==> config.mk <==
export PLATFORM = ihp-sg13g2
export DESIGN_NAME = mem_arbiter_flat
export DESIGN_NICKNAME = d
export VERILOG_FILES = /design/src/rtl/mem_arb_pkg.sv /design/src/rtl/mem_arbiter_if.sv /design/src/rtl/mem_arb_hold_cnt.sv /design/src/rtl/mem_arbiter.sv /design/src/flat_wrapper.sv
export SDC_FILE = /design/constraint.sdc
export NUM_CORES = 1
export LEC_CHECK = 0
export ABC_AREA = 1
export BUFFER_PORTS_ARGS = -buffer_cell sg13g2_buf_2
export CAP_MARGIN = 20
export CORE_MARGIN = 30
export CORE_UTILIZATION = 28
export CTS_CLUSTER_DIAMETER = 80
export DETAILED_ROUTE_END_ITERATION = 10
export GPL_TIMING_DRIVEN = 0
export PLACE_DENSITY_LB_ADDON = 0.05
export SYNTH_ARGS = -nofsm -noshare
export SYNTH_HDL_FRONTEND = slang
export SYNTH_HIERARCHICAL = 1
export SYNTH_SLANG_ARGS = --single-unit
==> constraint.sdc <==
create_clock -name clk -period 1.05 [get_ports clk]
set_input_delay 0.0525 -clock clk [delete_from_list [all_inputs] [get_ports clk]]
set_output_delay 0.0525 -clock clk [all_outputs]
set_load 0.01 [all_outputs]
==> src/rtl/mem_arb_pkg.sv <==
// Shared types and constants for the two-master RAM arbiter.
package mem_arb_pkg;

  // Arbiter ownership states; every ownership change passes through IDLE.
  typedef enum logic [1:0] {
    IDLE    = 2'd0,
    OWN_CPU = 2'd1,
    OWN_DMA = 2'd2
  } arb_state_e;

  // Identity of a master, as remembered in last_owner.
  typedef logic owner_t;

  localparam owner_t OWNER_CPU = 1'b0;
  localparam owner_t OWNER_DMA = 1'b1;

  // The master that is not the given one; used to break ties after a handover.
  function automatic owner_t other_owner(input owner_t owner);
    return ~owner;
  endfunction

endpackage

==> src/rtl/mem_arbiter_if.sv <==
// Bundle of the CPU port, the DMA port and the shared RAM port.
// The arbiter takes the slave view; the masters and the RAM take the master view.
interface mem_arbiter_if #(
  parameter int ADDR_W = 32,
  parameter int DATA_W = 32
);

  // CPU load/store port
  logic              cpu_req;
  logic              cpu_grant;
  logic [ADDR_W-1:0] cpu_addr;
  logic [DATA_W-1:0] cpu_wdata;
  logic              cpu_wr_en;
  logic              cpu_rd_en;
  logic [DATA_W-1:0] cpu_rdata;

  // DMA controller memory port (mem_request / mem_grant / ...)
  logic              dma_req;
  logic              dma_grant;
  logic [ADDR_W-1:0] dma_addr;
  logic [DATA_W-1:0] dma_wdata;
  logic              dma_wr_en;
  logic              dma_rd_en;
  logic [DATA_W-1:0] dma_rdata;

  // Single RAM port
  logic [ADDR_W-1:0] ram_addr;
  logic [DATA_W-1:0] ram_wdata;
  logic              ram_we;
  logic              ram_re;
  logic [DATA_W-1:0] ram_rdata;

  modport slave (
    input  cpu_req, cpu_addr, cpu_wdata, cpu_wr_en, cpu_rd_en,
    output cpu_grant, cpu_rdata,
    input  dma_req, dma_addr, dma_wdata, dma_wr_en, dma_rd_en,
    output dma_grant, dma_rdata,
    output ram_addr, ram_wdata, ram_we, ram_re,
    input  ram_rdata
  );

  modport master (
    output cpu_req, cpu_addr, cpu_wdata, cpu_wr_en, cpu_rd_en,
    input  cpu_grant, cpu_rdata,
    output dma_req, dma_addr, dma_wdata, dma_wr_en, dma_rd_en,
    input  dma_grant, dma_rdata,
    input  ram_addr, ram_wdata, ram_we, ram_re,
    output ram_rdata
  );

endinterface

==> src/rtl/mem_arb_hold_cnt.sv <==
// Saturating hold counter: counts owned cycles during which the other master
// is waiting, and flags when the owner has used up its allowance.
module mem_arb_hold_cnt
  import mem_arb_pkg::*;
#(
  parameter int  MAX_HOLD = 16,
  localparam int CNT_W    = $clog2(MAX_HOLD + 1)
) (
  input  logic clk,
  input  logic reset,   // asynchronous, active-low
  input  logic clr,
  input  logic en,
  output logic limit
);

  localparam logic [CNT_W-1:0] LIMIT_VAL = CNT_W'(MAX_HOLD);

  logic [CNT_W-1:0] cnt_q;
  logic [CNT_W-1:0] cnt_d;

  // Next count: clear wins, then increment until the limit, then hold.
  always_comb begin
    // NOTE: assign every always_comb output a default first so no path leaves it unassigned (that would infer a latch).
    cnt_d = cnt_q;
    if (clr) begin
      cnt_d = '0;
    end else if (en && (cnt_q != LIMIT_VAL)) begin
      cnt_d = cnt_q + 1'b1;
    end
  end

  // Count register.
  always_ff @(posedge clk or negedge reset) begin
    // NOTE: sequential state uses non-blocking assignments so every flop samples pre-edge values.
    if (!reset) begin
      cnt_q <= '0;
    end else begin
      cnt_q <= cnt_d;
    end
  end

  assign limit = (cnt_q == LIMIT_VAL);

endmodule

==> src/rtl/mem_arbiter.sv <==
// Round-robin arbiter between the CPU and the DMA controller for the single
// RAM port, with a hold limit that forces a handover when the other master
// has waited MAX_HOLD owned cycles.
module mem_arbiter
  import mem_arb_pkg::*;
#(
  parameter int ADDR_W   = 32,
  parameter int DATA_W   = 32,
  parameter int MAX_HOLD = 16
) (
  input  logic          clk,
  input  logic          reset,   // asynchronous, active-low
  mem_arbiter_if.slave  bus
);

  arb_state_e state_q;
  arb_state_e state_d;
  owner_t     last_owner_q;
  owner_t     last_owner_d;

  logic hold_clr;
  logic hold_en;
  logic hold_limit;

  logic [ADDR_W-1:0] ram_addr_c;
  logic [DATA_W-1:0] ram_wdata_c;
  logic              ram_we_c;
  logic              ram_re_c;

  // The counter only runs while someone owns the RAM and the other side waits.
  assign hold_clr = (state_q == IDLE);
  assign hold_en  = ((state_q == OWN_CPU) && bus.dma_req) ||
                    ((state_q == OWN_DMA) && bus.cpu_req);

  mem_arb_hold_cnt #(
    .MAX_HOLD (MAX_HOLD)
  ) u_hold_cnt (
    .clk   (clk),
    .reset (reset),
    .clr   (hold_clr),
    .en    (hold_en),
    .limit (hold_limit)
  );

  // Next-state: pick a new owner from IDLE, release on request drop or hold limit.
  always_comb begin
    state_d      = state_q;
    last_owner_d = last_owner_q;
    unique case (state_q)
      IDLE: begin
        if (bus.cpu_req && bus.dma_req) begin
          // Tie goes to whoever did not own last; after a forced release this
          // is always the waiting master.
          state_d = (other_owner(last_owner_q) == OWNER_CPU) ? OWN_CPU : OWN_DMA;
        end else if (bus.cpu_req) begin
          state_d = OWN_CPU;
        end else if (bus.dma_req) begin
          state_d = OWN_DMA;
        end
      end
      OWN_CPU: begin
        if (!bus.cpu_req || hold_limit) begin
          state_d = IDLE;
        end
      end
      OWN_DMA: begin
        if (!bus.dma_req || hold_limit) begin
          state_d = IDLE;
        end
      end
      default: begin
        state_d = IDLE;
      end
    endcase

    // Remember the owner on every entry into an ownership state.
    if ((state_q == IDLE) && (state_d == OWN_CPU)) begin
      last_owner_d = OWNER_CPU;
    end else if ((state_q == IDLE) && (state_d == OWN_DMA)) begin
      last_owner_d = OWNER_DMA;
    end
  end

  // State and last-owner registers; DMA counts as last owner so the CPU wins the first tie.
  always_ff @(posedge clk or negedge reset) begin
    if (!reset) begin
      state_q      <= IDLE;
      last_owner_q <= OWNER_DMA;
    end else begin
      state_q      <= state_d;
      last_owner_q <= last_owner_d;
    end
  end

  // RAM port mux: only the owner's address, data and strobes reach the RAM.
  always_comb begin
    ram_addr_c  = '0;
    ram_wdata_c = '0;
    ram_we_c    = 1'b0;
    ram_re_c    = 1'b0;
    unique case (state_q)
      OWN_CPU: begin
        ram_addr_c  = bus.cpu_addr;
        ram_wdata_c = bus.cpu_wdata;
        ram_we_c    = bus.cpu_wr_en;
        ram_re_c    = bus.cpu_rd_en;
      end
      OWN_DMA: begin
        ram_addr_c  = bus.dma_addr;
        ram_wdata_c = bus.dma_wdata;
        ram_we_c    = bus.dma_wr_en;
        ram_re_c    = bus.dma_rd_en;
      end
      default: begin
        ram_addr_c  = '0;
        ram_wdata_c = '0;
        ram_we_c    = 1'b0;
        ram_re_c    = 1'b0;
      end
    endcase
  end

  // Grants decode directly from the state register, so an asynchronous reset drops them at once.
  assign bus.cpu_grant = (state_q == OWN_CPU);
  assign bus.dma_grant = (state_q == OWN_DMA);

  assign bus.ram_addr  = ram_addr_c;
  assign bus.ram_wdata = ram_wdata_c;
  assign bus.ram_we    = ram_we_c;
  assign bus.ram_re    = ram_re_c;

  // Read data goes to both masters unmodified; each qualifies it with its own grant.
  assign bus.cpu_rdata = bus.ram_rdata;
  assign bus.dma_rdata = bus.ram_rdata;

endmodule
==> src/flat_wrapper.sv <==
// flat-port wrapper written by rule: the top's interface ports become plain ports
module mem_arbiter_flat import mem_arb_pkg::*;
#(
  parameter int ADDR_W   = 32,
  parameter int DATA_W   = 32,
  parameter int MAX_HOLD = 16
)
  (clk, reset, bus_cpu_req, bus_cpu_addr, bus_cpu_wdata, bus_cpu_wr_en, bus_cpu_rd_en, bus_cpu_grant, bus_cpu_rdata, bus_dma_req, bus_dma_addr, bus_dma_wdata, bus_dma_wr_en, bus_dma_rd_en, bus_dma_grant, bus_dma_rdata, bus_ram_addr, bus_ram_wdata, bus_ram_we, bus_ram_re, bus_ram_rdata);
  mem_arbiter_if #(.ADDR_W(ADDR_W), .DATA_W(DATA_W)) bus_i ();
  input  logic clk;
  input  logic reset;
  input wire logic [$bits(bus_i.cpu_req)-1:0] bus_cpu_req;
  input wire logic [$bits(bus_i.cpu_addr)-1:0] bus_cpu_addr;
  input wire logic [$bits(bus_i.cpu_wdata)-1:0] bus_cpu_wdata;
  input wire logic [$bits(bus_i.cpu_wr_en)-1:0] bus_cpu_wr_en;
  input wire logic [$bits(bus_i.cpu_rd_en)-1:0] bus_cpu_rd_en;
  output wire logic [$bits(bus_i.cpu_grant)-1:0] bus_cpu_grant;
  output wire logic [$bits(bus_i.cpu_rdata)-1:0] bus_cpu_rdata;
  input wire logic [$bits(bus_i.dma_req)-1:0] bus_dma_req;
  input wire logic [$bits(bus_i.dma_addr)-1:0] bus_dma_addr;
  input wire logic [$bits(bus_i.dma_wdata)-1:0] bus_dma_wdata;
  input wire logic [$bits(bus_i.dma_wr_en)-1:0] bus_dma_wr_en;
  input wire logic [$bits(bus_i.dma_rd_en)-1:0] bus_dma_rd_en;
  output wire logic [$bits(bus_i.dma_grant)-1:0] bus_dma_grant;
  output wire logic [$bits(bus_i.dma_rdata)-1:0] bus_dma_rdata;
  output wire logic [$bits(bus_i.ram_addr)-1:0] bus_ram_addr;
  output wire logic [$bits(bus_i.ram_wdata)-1:0] bus_ram_wdata;
  output wire logic [$bits(bus_i.ram_we)-1:0] bus_ram_we;
  output wire logic [$bits(bus_i.ram_re)-1:0] bus_ram_re;
  input wire logic [$bits(bus_i.ram_rdata)-1:0] bus_ram_rdata;
  assign bus_i.cpu_req = bus_cpu_req;
  assign bus_i.cpu_addr = bus_cpu_addr;
  assign bus_i.cpu_wdata = bus_cpu_wdata;
  assign bus_i.cpu_wr_en = bus_cpu_wr_en;
  assign bus_i.cpu_rd_en = bus_cpu_rd_en;
  assign bus_cpu_grant = bus_i.cpu_grant;
  assign bus_cpu_rdata = bus_i.cpu_rdata;
  assign bus_i.dma_req = bus_dma_req;
  assign bus_i.dma_addr = bus_dma_addr;
  assign bus_i.dma_wdata = bus_dma_wdata;
  assign bus_i.dma_wr_en = bus_dma_wr_en;
  assign bus_i.dma_rd_en = bus_dma_rd_en;
  assign bus_dma_grant = bus_i.dma_grant;
  assign bus_dma_rdata = bus_i.dma_rdata;
  assign bus_ram_addr = bus_i.ram_addr;
  assign bus_ram_wdata = bus_i.ram_wdata;
  assign bus_ram_we = bus_i.ram_we;
  assign bus_ram_re = bus_i.ram_re;
  assign bus_i.ram_rdata = bus_ram_rdata;
  mem_arbiter #(.ADDR_W(ADDR_W), .DATA_W(DATA_W), .MAX_HOLD(MAX_HOLD)) u_core (.clk(clk), .reset(reset), .bus(bus_i));
endmodule
# Word-level counts from Yosys, hierarchy flattened
# Cells that the tools add are included.
# op_classes
add_sub_neg,1
eq_ne,6
muxes,15
reduce_logical,14
# op_table
op,count
32-bit case mux with 2 select lines,2
2-bit 2-to-1 mux,6
5-bit 2-to-1 mux,2
1-bit logical AND,6
2-bit case mux with 3 select lines,1
5-bit by 1-bit adder with 5-bit output (second input constant),1
5-bit == test (second input constant),1
5-bit inequality test (second input constant),1
2-bit by 1-bit == test with 1-bit output (second input constant),2
2-bit == test (second input constant),2
1-bit case mux with 2 select lines,2
2-bit nonzero test,2
1-bit logical OR,3
1-bit logical NOT,2
2-bit logical NOT,1
1-bit 2-to-1 mux,2
# totals
wordCells,39
out_inout_bits,132
in_bits,168
reg_bits,8

# Depth between registers and ports, before layout
# Gate-level depths: netlist of the first run.
# logic_depth
word_depth,8
ltp_mapped,10
mapped_depth_nobuf,8

# Hierarchy
# Netlist of the first run, hierarchy kept.
# by_module_without_submodules
module,seq_area_each_um2,instances,area_each_um2,cells_each
mem_arbiter,147.0,1,2400.5,302
mem_arb_hold_cnt,244.9,1,459.0,29

# Least setup slack after synthesis of the first run
# Ideal clock, no wire load.
# synth_timing
path_type,flip-flop to flip-flop
startpoint,register u_core.state_q[1]
endpoint,register u_core.u_hold_cnt.cnt_q[4]
stages_incl_launch_ff,10
period_less_slack_ps,1063
n_path_buf,2
setup_ps,129
arrival_ps,934
required_ps,921
slack_ps,-13
cell_sequence,dfrbpq_1 -> inv_2 -> nor2_2 -> buf_2 -> buf_8 -> nand2_1 -> o21ai_1 -> nand3_1 -> nor3_1 -> nor3_2
# synth_between
elab_chain_len,5
elab_cells_between_ends,9
classes_between,2 x eq/ne; 1 x mux; 6 x reduce/logical
# synth_rtl
element,line_no,rtl
from (decl),mem_arbiter.sv:16,arb_state_e state_q;
from (signal assigned),mem_arbiter.sv:90,state_q <= state_d;
2-bit by 1-bit == test with 1-bit output or 2-bit == test (tied branches),"mem_arbiter.sv:32, mem_arbiter.sv:33",
"1-bit logical AND, on equally long branches","mem_arbiter.sv:32, mem_arbiter.sv:33",
1-bit logical OR (*),mem_arbiter.sv:32,assign hold_en = ((state_q == OWN_CPU) && bus.dma_req) ||
named net u_core.hold_en,mem_arbiter.sv:22,logic hold_en;
1-bit logical AND (*),mem_arb_hold_cnt.sv:27,end else if (en && (cnt_q != LIMIT_VAL)) begin
2-bit nonzero test (no source line) (*),--,
to (signal assigned),mem_arb_hold_cnt.sv:38,cnt_q <= cnt_d;
to (decl),mem_arb_hold_cnt.sv:18,logic [CNT_W-1:0] cnt_q;
# The timed path passes the listed nets; every way through them passes the cells marked *.
# A chain may end at the register's enable or synchronous reset.

# Worst setup path after layout of the first run
# Ends and elaborated chain as after synthesis.

==> results of run 1 <==
==> cells in the final DEF (no fill, tap or decap) <==
| cell type | count |
|---|---|
| nand2_2 | 12 |
| nand2_1 | 69 |
| dfrbpq_2 | 2 |
| nor2b_1 | 1 |
| o21ai_1 | 68 |
| buf_1 | 82 |
| inv_4 | 2 |
| a21oi_1 | 2 |
| buf_2 | 272 |
| buf_4 | 4 |
| inv_1 | 72 |
| buf_16 | 15 |
| a21oi_2 | 1 |
| nand4_1 | 1 |
| nor3_2 | 2 |
| buf_8 | 14 |
| nor2_2 | 2 |
| nor2_1 | 5 |
| dfrbpq_1 | 6 |
| nand3_1 | 4 |
| nor3_1 | 3 |
==> registers in the layout, summed over array words and instances, names as in the netlist <==
name                     count
u_core/last_owner_q          1
u_core/state_q               2
u_core/u_hold_cnt/cnt_q      5
==> worst max-delay path, stage by stage (launching register included) <==
cell      delay, ps
dfrbpq_2        200
inv_4            30
nor2_2           60
buf_8            90
buf_16           70
nand2_2          30
o21ai_1          70
nand3_1         120
buf_4           110
nor3_1          110
nor3_2           60
==> kinds of logic (layout without fill, tap and decap cells) <==
family          count (synthesis)  in the layout
simple gates                   99             99
compound gates                 71             71
flops                           8              8
buf+inv                       153            461
==> final cells by class <==
cell class                      count  area, um^2  share of cell area [%]
Timing Repair Buffer              306        3160                    49.3
Multi-Input combinational cell    170        1460                    22.8
Buffer                             78         933                    14.6
Inverter                           74         414                    6.47
Sequential cell                     8         396                    6.18
Clock buffer                        3        43.5                   0.681
==> through the flow <==
step	setup TNS, ps	utilization [%]	std cells
2_1_floorplan	-8.46	-	331
3_3_place_gp	-492	53.3	598
3_5_place_dp	-3590	54.3	612
4_1_cts	-82.3	57.8	620
5_1_grt	-2450	64.6	639
6_report	-161	64.6	639
==> power by group <==
part	total, mW	switching [mW]	internal [mW]
Sequential	0.545	0.0345	0.510
Combinational	4.18	1.81	2.37
Clock	0.171	0.0661	0.104
==> timing repair <==
item	4_1_cts	5_1_grt
cloned	0	0
setup buffers	5	20
gates resized for setup	46	49
endpoints found under the setup margin	65	58
hold buffers	0	0
pin swaps	4	12
==> final timing paths <==
| path | from | endpoint |
|---|---|---|
| max in group asynchronous | reset | u_core/last_owner_q |
| min | bus_dma_req | u_core/last_owner_q |
| min in group asynchronous | reset | u_core/u_hold_cnt/cnt_q[0] |
| min reg2reg | u_core/last_owner_q | u_core/last_owner_q |
| max | u_core/state_q[1] | u_core/u_hold_cnt/cnt_q[4] |
| max reg2reg | u_core/state_q[1] | u_core/u_hold_cnt/cnt_q[4] |
==> layer usage <==
layer   vias to the layer above  routed length, um  share of wire [%]  track usage, %
Metal1                     1559                  -                  -               -
Metal4                        0                479                2.5               0
Metal5                        -                  0                  0               0
Metal3                       56               8480                 45            14.8
Metal2                     1190               9970                 53            22.8
==> metrics, run 1 <==
worst hold stages=4; Mapped Nets=roughly 500; Final GP Congestion=0.657; buffer depth of the longest clock path=2; worst slack at placement=-209 ps; clock root buffer=buf_4; final period utilization=102%; die area=around 26000 um^2; Tot GR Track Use=9.18%; Fin. Hold Viols=0; Critical Path Fanout Max=4; first-pass GRT wire length=approximately 24000 um; Initial DRC Count=approximately 170; synthesis-to-layout area growth=124%; ant diodes=0; Detail Route Antenna Nets=0; VDD IR max=between 9 and 10 mV; vias in the first global route=around 2.7k; cell area after layout=about 6400 um^2; share of the synthesized area in the top cell type=between 20% and 30%; Cell Pwr Density=about 770 nW/um^2; Initial DRT Pass Iterations=4; Crit. End Element=register; num tapcells=0; leakage=279 nW; Ys Warns=5; Compound-Gate Fraction of Synth Area=a little under a quarter; Sinks on Clock Net=8; Starting Density=28.9%; initial antenna violation count=0; CTS Buf Count=3; WHS=110 ps; most frequent cell after synthesis=nand2_1; share of layout cells above drive strength 1=~51%; grt ovf=0; Final #Nets=between 800 and 900; largest family of logic cells by synthesized area=buffers and inverters; Max-cap violations=0; CP Class=reg2reg; I/O pin total=300; most used flip-flop cell after synthesis=dfrbpq_1; worst r2r path cells=10; via-per-instance ratio=approximately 4.4; Mean Syn Cell Area=8.64 um^2; nature of the critical path startpoint=register; final WL=18900 um; DP Area=~5400 um^2; final slew viol count=0; routed via count=2805; H-tree depth=1; Tmin final=1070 ps; Clock Skews=around 2.4 ps; Seq/Total Area, Yosys=a little over an eighth; Cells after Synth=331; final setup fails=12; RSZ-0062 raised after global routing=true; clock insertion delay at the later pin of the skew report=~160 ps; pins over their fanout limit=0; CP required=1080 ps; Filler Cell Count=573; DR WL/cell=29.6 um; largest net degree at the start of global routing=9; Tightest Pin Transition=288 ps; hpwl dp=17200 um; status=finished with violations; Core Area=~9900 um^2; DRC Markers=0; Reg2Reg Setup Slack=-20 ps; TritonCTS clock tree=built; Design Power=slightly below 5 mW; failing checks=negative setup slack; Cell variety after synth=19; die width=~160 um; mux cell area share after synthesis=0%; top cells by area, synth=o21ai_1 (22%), nand2_1 (20%), buf_1 (17%); Port Buffers=between 200 and 300; Hold Crit Class=in2reg; arrival time at the worst endpoint=1110 ps; post-synthesis simple-gate area fraction=26.8%; slew margin rel.=around 89%; # rows=26; Synth Cell Area=~2900 um^2; Post-synth top cells=nand2_1 (80), inv_1 (72), o21ai_1 (68), buf_1 (67), dfrbpq_1 (8); xor-xnor portion of the synthesized cell area=0%; Die Ht=roughly 160 um; post-synthesis register bit count=8; clock slew at reported path FFs=around 30 ps; setup ws final=-22.8 ps; post-synth top area cell=o21ai_1; highest clock rate=932 MHz
Note: power is estimated with default switching activity, not from simulation.
==> run 2, diff against run 1 <==
--- a/config.mk
+++ b/config.mk
@@ -8,7 +8,7 @@
 export ABC_AREA = 1
 export BUFFER_PORTS_ARGS = -buffer_cell sg13g2_buf_2
 export CAP_MARGIN = 20
-export CORE_MARGIN = 30
+export CORE_MARGIN = 20
 export CORE_UTILIZATION = 28
 export CTS_CLUSTER_DIAMETER = 80
 export DETAILED_ROUTE_END_ITERATION = 10
==> run 2 against run 1 <==
First-iteration DRC count fell by 31%. Combinational power fell by 12%. Global-route usage rose by 0.68 points. Design area fell by 4.6%. Worst hold slack improved by 1.2 ps. The run still ends with negative setup slack unresolved. Via count rose by 1.0%. Power fell by 10%. Highest routed layer unchanged.
==> metrics, run 2 (synthesized netlist as in run 1, its figures left out) <==
status=finished with violations; failing checks=negative setup slack; I/O pin total=300 (unchanged); Cell Pwr Density=720 nW/um^2 (-5.9%); buffer depth of the longest clock path=2 (unchanged); worst hold stages=4 (unchanged); Port Buffers=267 (unchanged); clock insertion delay at the later pin of the skew report=160 ps (about the same); DR WL/cell=25.1 um (-15%); Tmin final=1110 ps (+40.1 ps); setup ws final=-62.9 ps (-40.1 ps); Detail Route Antenna Nets=0 (unchanged); Sinks on Clock Net=8 (unchanged); vias in the first global route=2662 (-1.4%); most common cell after layout, fill and taps aside=buf_2; Clock Skews=0.930 ps (-1.43 ps); CP Class=reg2reg; routed via count=2833 (+1.0%); leakage=284 nW (+1.7%); nature of the critical path startpoint=register; TritonCTS clock tree=built; highest clock rate=899 MHz (-3.6%); die area=19900 um^2 (-23%); Max-cap violations=0 (unchanged); DRC Markers=0 (unchanged); hold buffers post-CTS=0 (unchanged); Non-Filler Instances=628 (-1.7%); placed insts=612 (unchanged); Initial DRT Pass Iterations=4 (unchanged); Starting Density=28.9% (unchanged); ant diodes=0 (unchanged); Final GP Congestion=0.659 (+0.20%); initial antenna violation count=0 (unchanged); Tot GR Track Use=9.87% (+0.68 points); via-per-instance ratio=4.51 (+2.8%); clock root buffer=buf_4; final WL=15800 um (-17%); clock slew at reported path FFs=30 ps (about the same); Tightest Pin Transition=285 ps (-3.13 ps); max reg flops=5 (unchanged); worst r2r path cells=11 (+1); Final Util=61.6% (-3.0 points); commonest non-fill, non-tap cells in the layout=buf_2 (277), buf_1 (73), inv_1 (72), nand2_1 (68), o21ai_1 (68); Crit. End Element=register; final setup fails=5 (-7); CTS Buf Count=3 (unchanged); Core Area=9910 um^2 (unchanged); Biggest register=u_core/u_hold_cnt/cnt_q; Critical Path Fanout Max=6 (+2); GR Layer Usage Metal4=0.167% (+0.17 points); hpwl dp=14100 um (-18%); CP required=1090 ps (about the same); Metal2 GRT Util=25.5% (+2.7 points); final slew viol count=0 (unchanged); Hold Crit Class=in2reg; slew margin rel.=88.6% (+0.12 points); final period utilization=106% (+3.8 points); largest net degree at the start of global routing=9 (unchanged); die width=141 um (-12%); arrival time at the worst endpoint=1150 ps (+40 ps); # rows=26 (unchanged); VDD IR max=11.4 mV (+17%); RSZ-0062 raised after global routing=true; Most Crowded Layer GR=Metal2; num tapcells=0 (unchanged); grt Metal3 use=15.1% (+0.30 points); Final #Nets=798 (-1.4%); synthesis-to-layout area growth=113%; Fin. Hold Viols=0 (unchanged); first-pass GRT wire length=20800 um (-15%); pins over their fanout limit=0 (unchanged); Die Ht=141 um (-12%); H-tree depth=1 (unchanged); share of layout cells above drive strength 1=51.9% (+0.89 points); grt ovf=0 (unchanged); Initial DRC Count=119 (-31%); top flop regs=u_core/u_hold_cnt/cnt_q: 5 flops, u_core/state_q: 2 flops, u_core/last_owner_q: 1 flops
[run 2: cell count changes in the layout (fill, tap and decap cells not counted), moves of 3 or more]
cell,change
buf_1,-9
buf_16,-5
buf_2,+5
buf_8,-3
[run 2: stage by stage]
step,power (mW),TNS [ps],instance area (um^2),setup WS (ps),hold WS (ps)
3_5_place_dp,3.24,-4010,5380,-220,230
4_1_cts,3.79,-91.9,5710,-22.0,111
3_3_place_gp,3.12,-528,5280,-162,230
2_1_floorplan,1.84,-8.46,2860,-8.46,150
5_1_grt,4.66,-1350,6100,-122,136
6_report,4.39,-180,6100,-62.9,111
[run 2: report_power, final]
part	switching [mW]	internal, mW
sequential	0.0365	0.510
clock	0.0640	0.104
combinational	1.67	2.01
total	1.77	2.62
[run 2: area by class of cell]
class | count | area (um^2)
sequential | 8 | 396
buffer | 77 | 757
multi-input combinational | 170 | 1460
clock buffer | 3 | 43.5
fill | 616 | 3810
timing repair buffer | 296 | 3030
inverter | 74 | 414
[run 2: worst max-delay path, stage by stage, from the launching register on]
cell and delay [ps]:
dfrbpq_2 200, inv_4 30, nor2_2 60, buf_8 90, buf_16 70, nand2_2 40
o21ai_1 80, nand3_1 110, buf_4 110, nor2_2 80, nor2_2 50, nor3_2 60
[run 2: per-layer routing]
metal	wire (um)	part of all wire (%)	vias to the layer above
Metal1	-	-	1531
Metal2	8510	54	1223
Metal3	6720	43	79
Metal4	540	3.4	0
Metal5	0	0	-
[run 2: path summary, 6_finish.rpt]
| path | start | end | slack [ps] |
|---|---|---|---|
| max in group asynchronous | reset | u_core/u_hold_cnt/cnt_q[1] | 890 |
| setup reg to reg | u_core/state_q[1] | u_core/u_hold_cnt/cnt_q[4] | -60 |
| hold / removal | bus_dma_req | u_core/last_owner_q | 110 |
| hold reg to reg | u_core/last_owner_q | u_core/last_owner_q | 290 |
| min in group asynchronous | reset | u_core/u_hold_cnt/cnt_q[2] | 140 |
| setup / recovery | u_core/state_q[1] | u_core/u_hold_cnt/cnt_q[4] | -60 |
[run 2: repair_timing]
item,CTS,global route
setup buffers,5,10
setup endpoints to repair,64,62
gates resized for setup,43,40
pin swaps,4,12
gates cloned,0,0
==> run 3, diff against run 2 <==
--- a/config.mk
+++ b/config.mk
@@ -9,7 +9,7 @@
 export BUFFER_PORTS_ARGS = -buffer_cell sg13g2_buf_2
 export CAP_MARGIN = 20
 export CORE_MARGIN = 20
-export CORE_UTILIZATION = 28
+export CORE_UTILIZATION = 31
 export CTS_CLUSTER_DIAMETER = 80
 export DETAILED_ROUTE_END_ITERATION = 10
 export GPL_TIMING_DRIVEN = 0
==> constraint.sdc (replaced) <==
create_clock -name clk -period 1.2 [get_ports clk]
set_input_delay 0.06 -clock clk [delete_from_list [all_inputs] [get_ports clk]]
set_output_delay 0.06 -clock clk [all_outputs]
set_load 0.01 [all_outputs]
==> run 3 against run 2 <==
The run now ends clean. Clock-buffer cell count unchanged. Worst setup slack better by 150 ps. Routed wire length about the same. Sequential cell count is the same. Sequential share of layout area increased by 0.63 points. Via count shrank 4.9%. Final cell count down 1.3%. Combinational power is 33% lower. First-iteration DRC count increased by 12%. Sequential power down 13%. Design area is 9.3% lower. Clock power down 9%. Highest routed layer unchanged.
==> metrics, run 3 (synthesized netlist as in run 1, its figures left out) <==
clock network power share=4.9% (+1.1 points); top flop regs=u_core/u_hold_cnt/cnt_q: 5 flops, u_core/state_q: 2 flops, u_core/last_owner_q: 1 flops; initial antenna violation count=0 (unchanged); Initial DRT Pass Iterations=4 (unchanged); nature of the critical path startpoint=register; Max-cap violations=0 (unchanged); H-tree depth=1 (unchanged); buffer depth of the longest clock path=2 (unchanged); Initial DRC Count=133 (+12%); DR WL/cell=25.4 um (+1.3%); commonest non-fill, non-tap cells in the layout=buf_2 (277), nand2_1 (80), buf_1 (77), inv_1 (72), o21ai_1 (68); RSZ-0062 raised after global routing=true; hold path endpoint=u_core/state_q[0]; hold path start=bus_cpu_req; CP Class=reg2out; routed via count=2694 (-4.9%); vias in the first global route=2606 (-2.1%); Critical R2R Capture=u_core/u_hold_cnt/cnt_q[4]; final slew viol count=0 (unchanged); clock slew at reported path FFs=40 ps (about the same); via-per-instance ratio=4.35 (-3.7%); TritonCTS clock tree=built; Detail Route Antenna Nets=0 (unchanged); highest clock rate=897 MHz; slew margin rel.=89.1% (+0.46 points); grt ovf=0 (unchanged); clock root buffer=buf_4; ant diodes=0 (unchanged); combinational power share=79.8% (-3.9 points); Sinks on Clock Net=8 (unchanged); Tot GR Track Use=11.0% (+1.2 points); die area=18500 um^2 (-7.0%); first-pass GRT wire length=21100 um (+1.9%); synthesis-to-layout area growth=93.6%; Switching Share=45.7% (+5.5 points); Port Buffers=267 (unchanged); share of layout cells above drive strength 1=48.4% (-3.5 points); final WL=15800 um (about the same); final setup fails=0 (-5); Crit. End Element=output pin; Cell Pwr Density=562 nW/um^2 (-22%); Biggest register=u_core/u_hold_cnt/cnt_q; Final Util=63.9% (+2.3 points); final period utilization=about 93%; VDD IR max=16.6 mV (+45%); largest net degree at the start of global routing=9 (unchanged); Die Ht=136 um (-3.6%); Final #Nets=790 (-1.0%); setup ws final=85.4 ps (+148 ps); die width=136 um (-3.6%); worst slack at placement=-55.5 ps (+164 ps); pins over their fanout limit=0 (unchanged); Critical Path Fanout Max=8 (+2); arrival time at the worst endpoint=1050 ps (-100 ps); CTS Buf Count=3 (unchanged); Starting Density=33.0% (+4.1 points); DRC Markers=0 (unchanged); register share of total power=15.3% (+2.9 points); status=completed; Clock Skews=0.0853 ps (-0.845 ps); hold buffers post-CTS=0 (unchanged); Cell Int Power=1.69 mW (-36%); Final GP Congestion=0.693 (+5.2%); most common cell after layout, fill and taps aside=buf_2; Core Area=8670 um^2 (-13%); hpwl dp=14500 um (+3.4%); RR Startpoint=u_core/state_q[1]; worst r2r path cells=9 (-2); # rows=24 (-7.7%); Design Power=3.11 mW (-29%); leakage=231 nW (-19%); Tightest Pin Transition=273 ps (-11.6 ps); switching power=1.42 mW (-20%); Fin. Hold Viols=0 (unchanged); max reg flops=5 (unchanged); clock insertion delay at the later pin of the skew report=160 ps (about the same); worst hold stages=3 (-1); Reg2Reg Setup Slack=90 ps (+150 ps); I/O pin total=300 (unchanged); Filler Cell Count=540 (-12%); Hold Crit Class=in2reg; CP required=1140 ps (+50 ps); Tmin final=between 1000 and 1500 ps; num tapcells=0 (unchanged)
## run 3: cell count changes in the layout (fill, tap and decap cells not counted), sizes merged
cell,delta
buf,-8
## run 3: power groups by stage
stage                     clock network [mW]  registers (mW)  logic, mW
final                                  0.153           0.475       2.48
after global routing                   0.166           0.481       2.69
after CTS                              0.153           0.474       2.41
after detailed placement                   0           0.475       2.36
after global placement                     0           0.474       2.25
after floorplan                            0           0.469       1.14
## run 3: what timing repair did
action / CTS / global route
hold endpoints to repair: 0 / 0
cloned: 0 / 0
endpoints found under the setup margin: 30 / 31
setup buffers: 1 / 4
pin swaps: 1 / 2
resized for setup: 10 / 8
## run 3: how the worst max path moves through the flow
stage                       from                         end  slack [ps]  depth (start not counted)
6_report       u_core/state_q[1]             bus_ram_addr[8]          90                          8
5_1_grt        u_core/state_q[1]  u_core/u_hold_cnt/cnt_q[2]         -10                         10
4_1_cts        u_core/state_q[1]            bus_ram_addr[20]           5                         10
3_5_place_dp   u_core/state_q[1]            bus_ram_addr[20]         -60                         10
3_3_place_gp   u_core/state_q[1]  u_core/u_hold_cnt/cnt_q[4]           5                          9
2_1_floorplan  u_core/state_q[1]  u_core/u_hold_cnt/cnt_q[4]         140                          9
## run 3: worst max-delay path, stage by stage (launching register included)
cell and delay [ps]:
dfrbpq_2 200, inv_2 40, nand2_2 60, buf_4 90, buf_4 90, buf_4 80, buf_2 110, o21ai_1 100
buf_2 120
## run 3: routing by layer
metal   routed length, um  GRT usage [%]  part of all wire [%]
Metal5                  0              0                     0
Metal4                244              0                   1.5
Metal3               6930           17.1                    44
Metal2               8600           28.3                    55
## run 3: cell type report
cell class                      count  area (um^2)  share of cell area, %
Multi-Input combinational cell    170         1420                   25.6
Sequential cell                     8          394                   7.11
Timing Repair Buffer              286         2620                   47.3
Inverter                           74          406                   7.34
Clock buffer                        3         43.5                  0.787
Buffer                             79          660                   11.9
## run 3: per-stage QoR
step	setup TNS [ps]	instances	hold WS, ps	area, um^2
2_1_floorplan	0	331	157	2860
3_3_place_gp	0	598	245	5280
3_5_place_dp	-414	612	245	5380
4_1_cts	0	616	106	5460
5_1_grt	-19.7	620	116	5540
6_report	0	620	105	5540
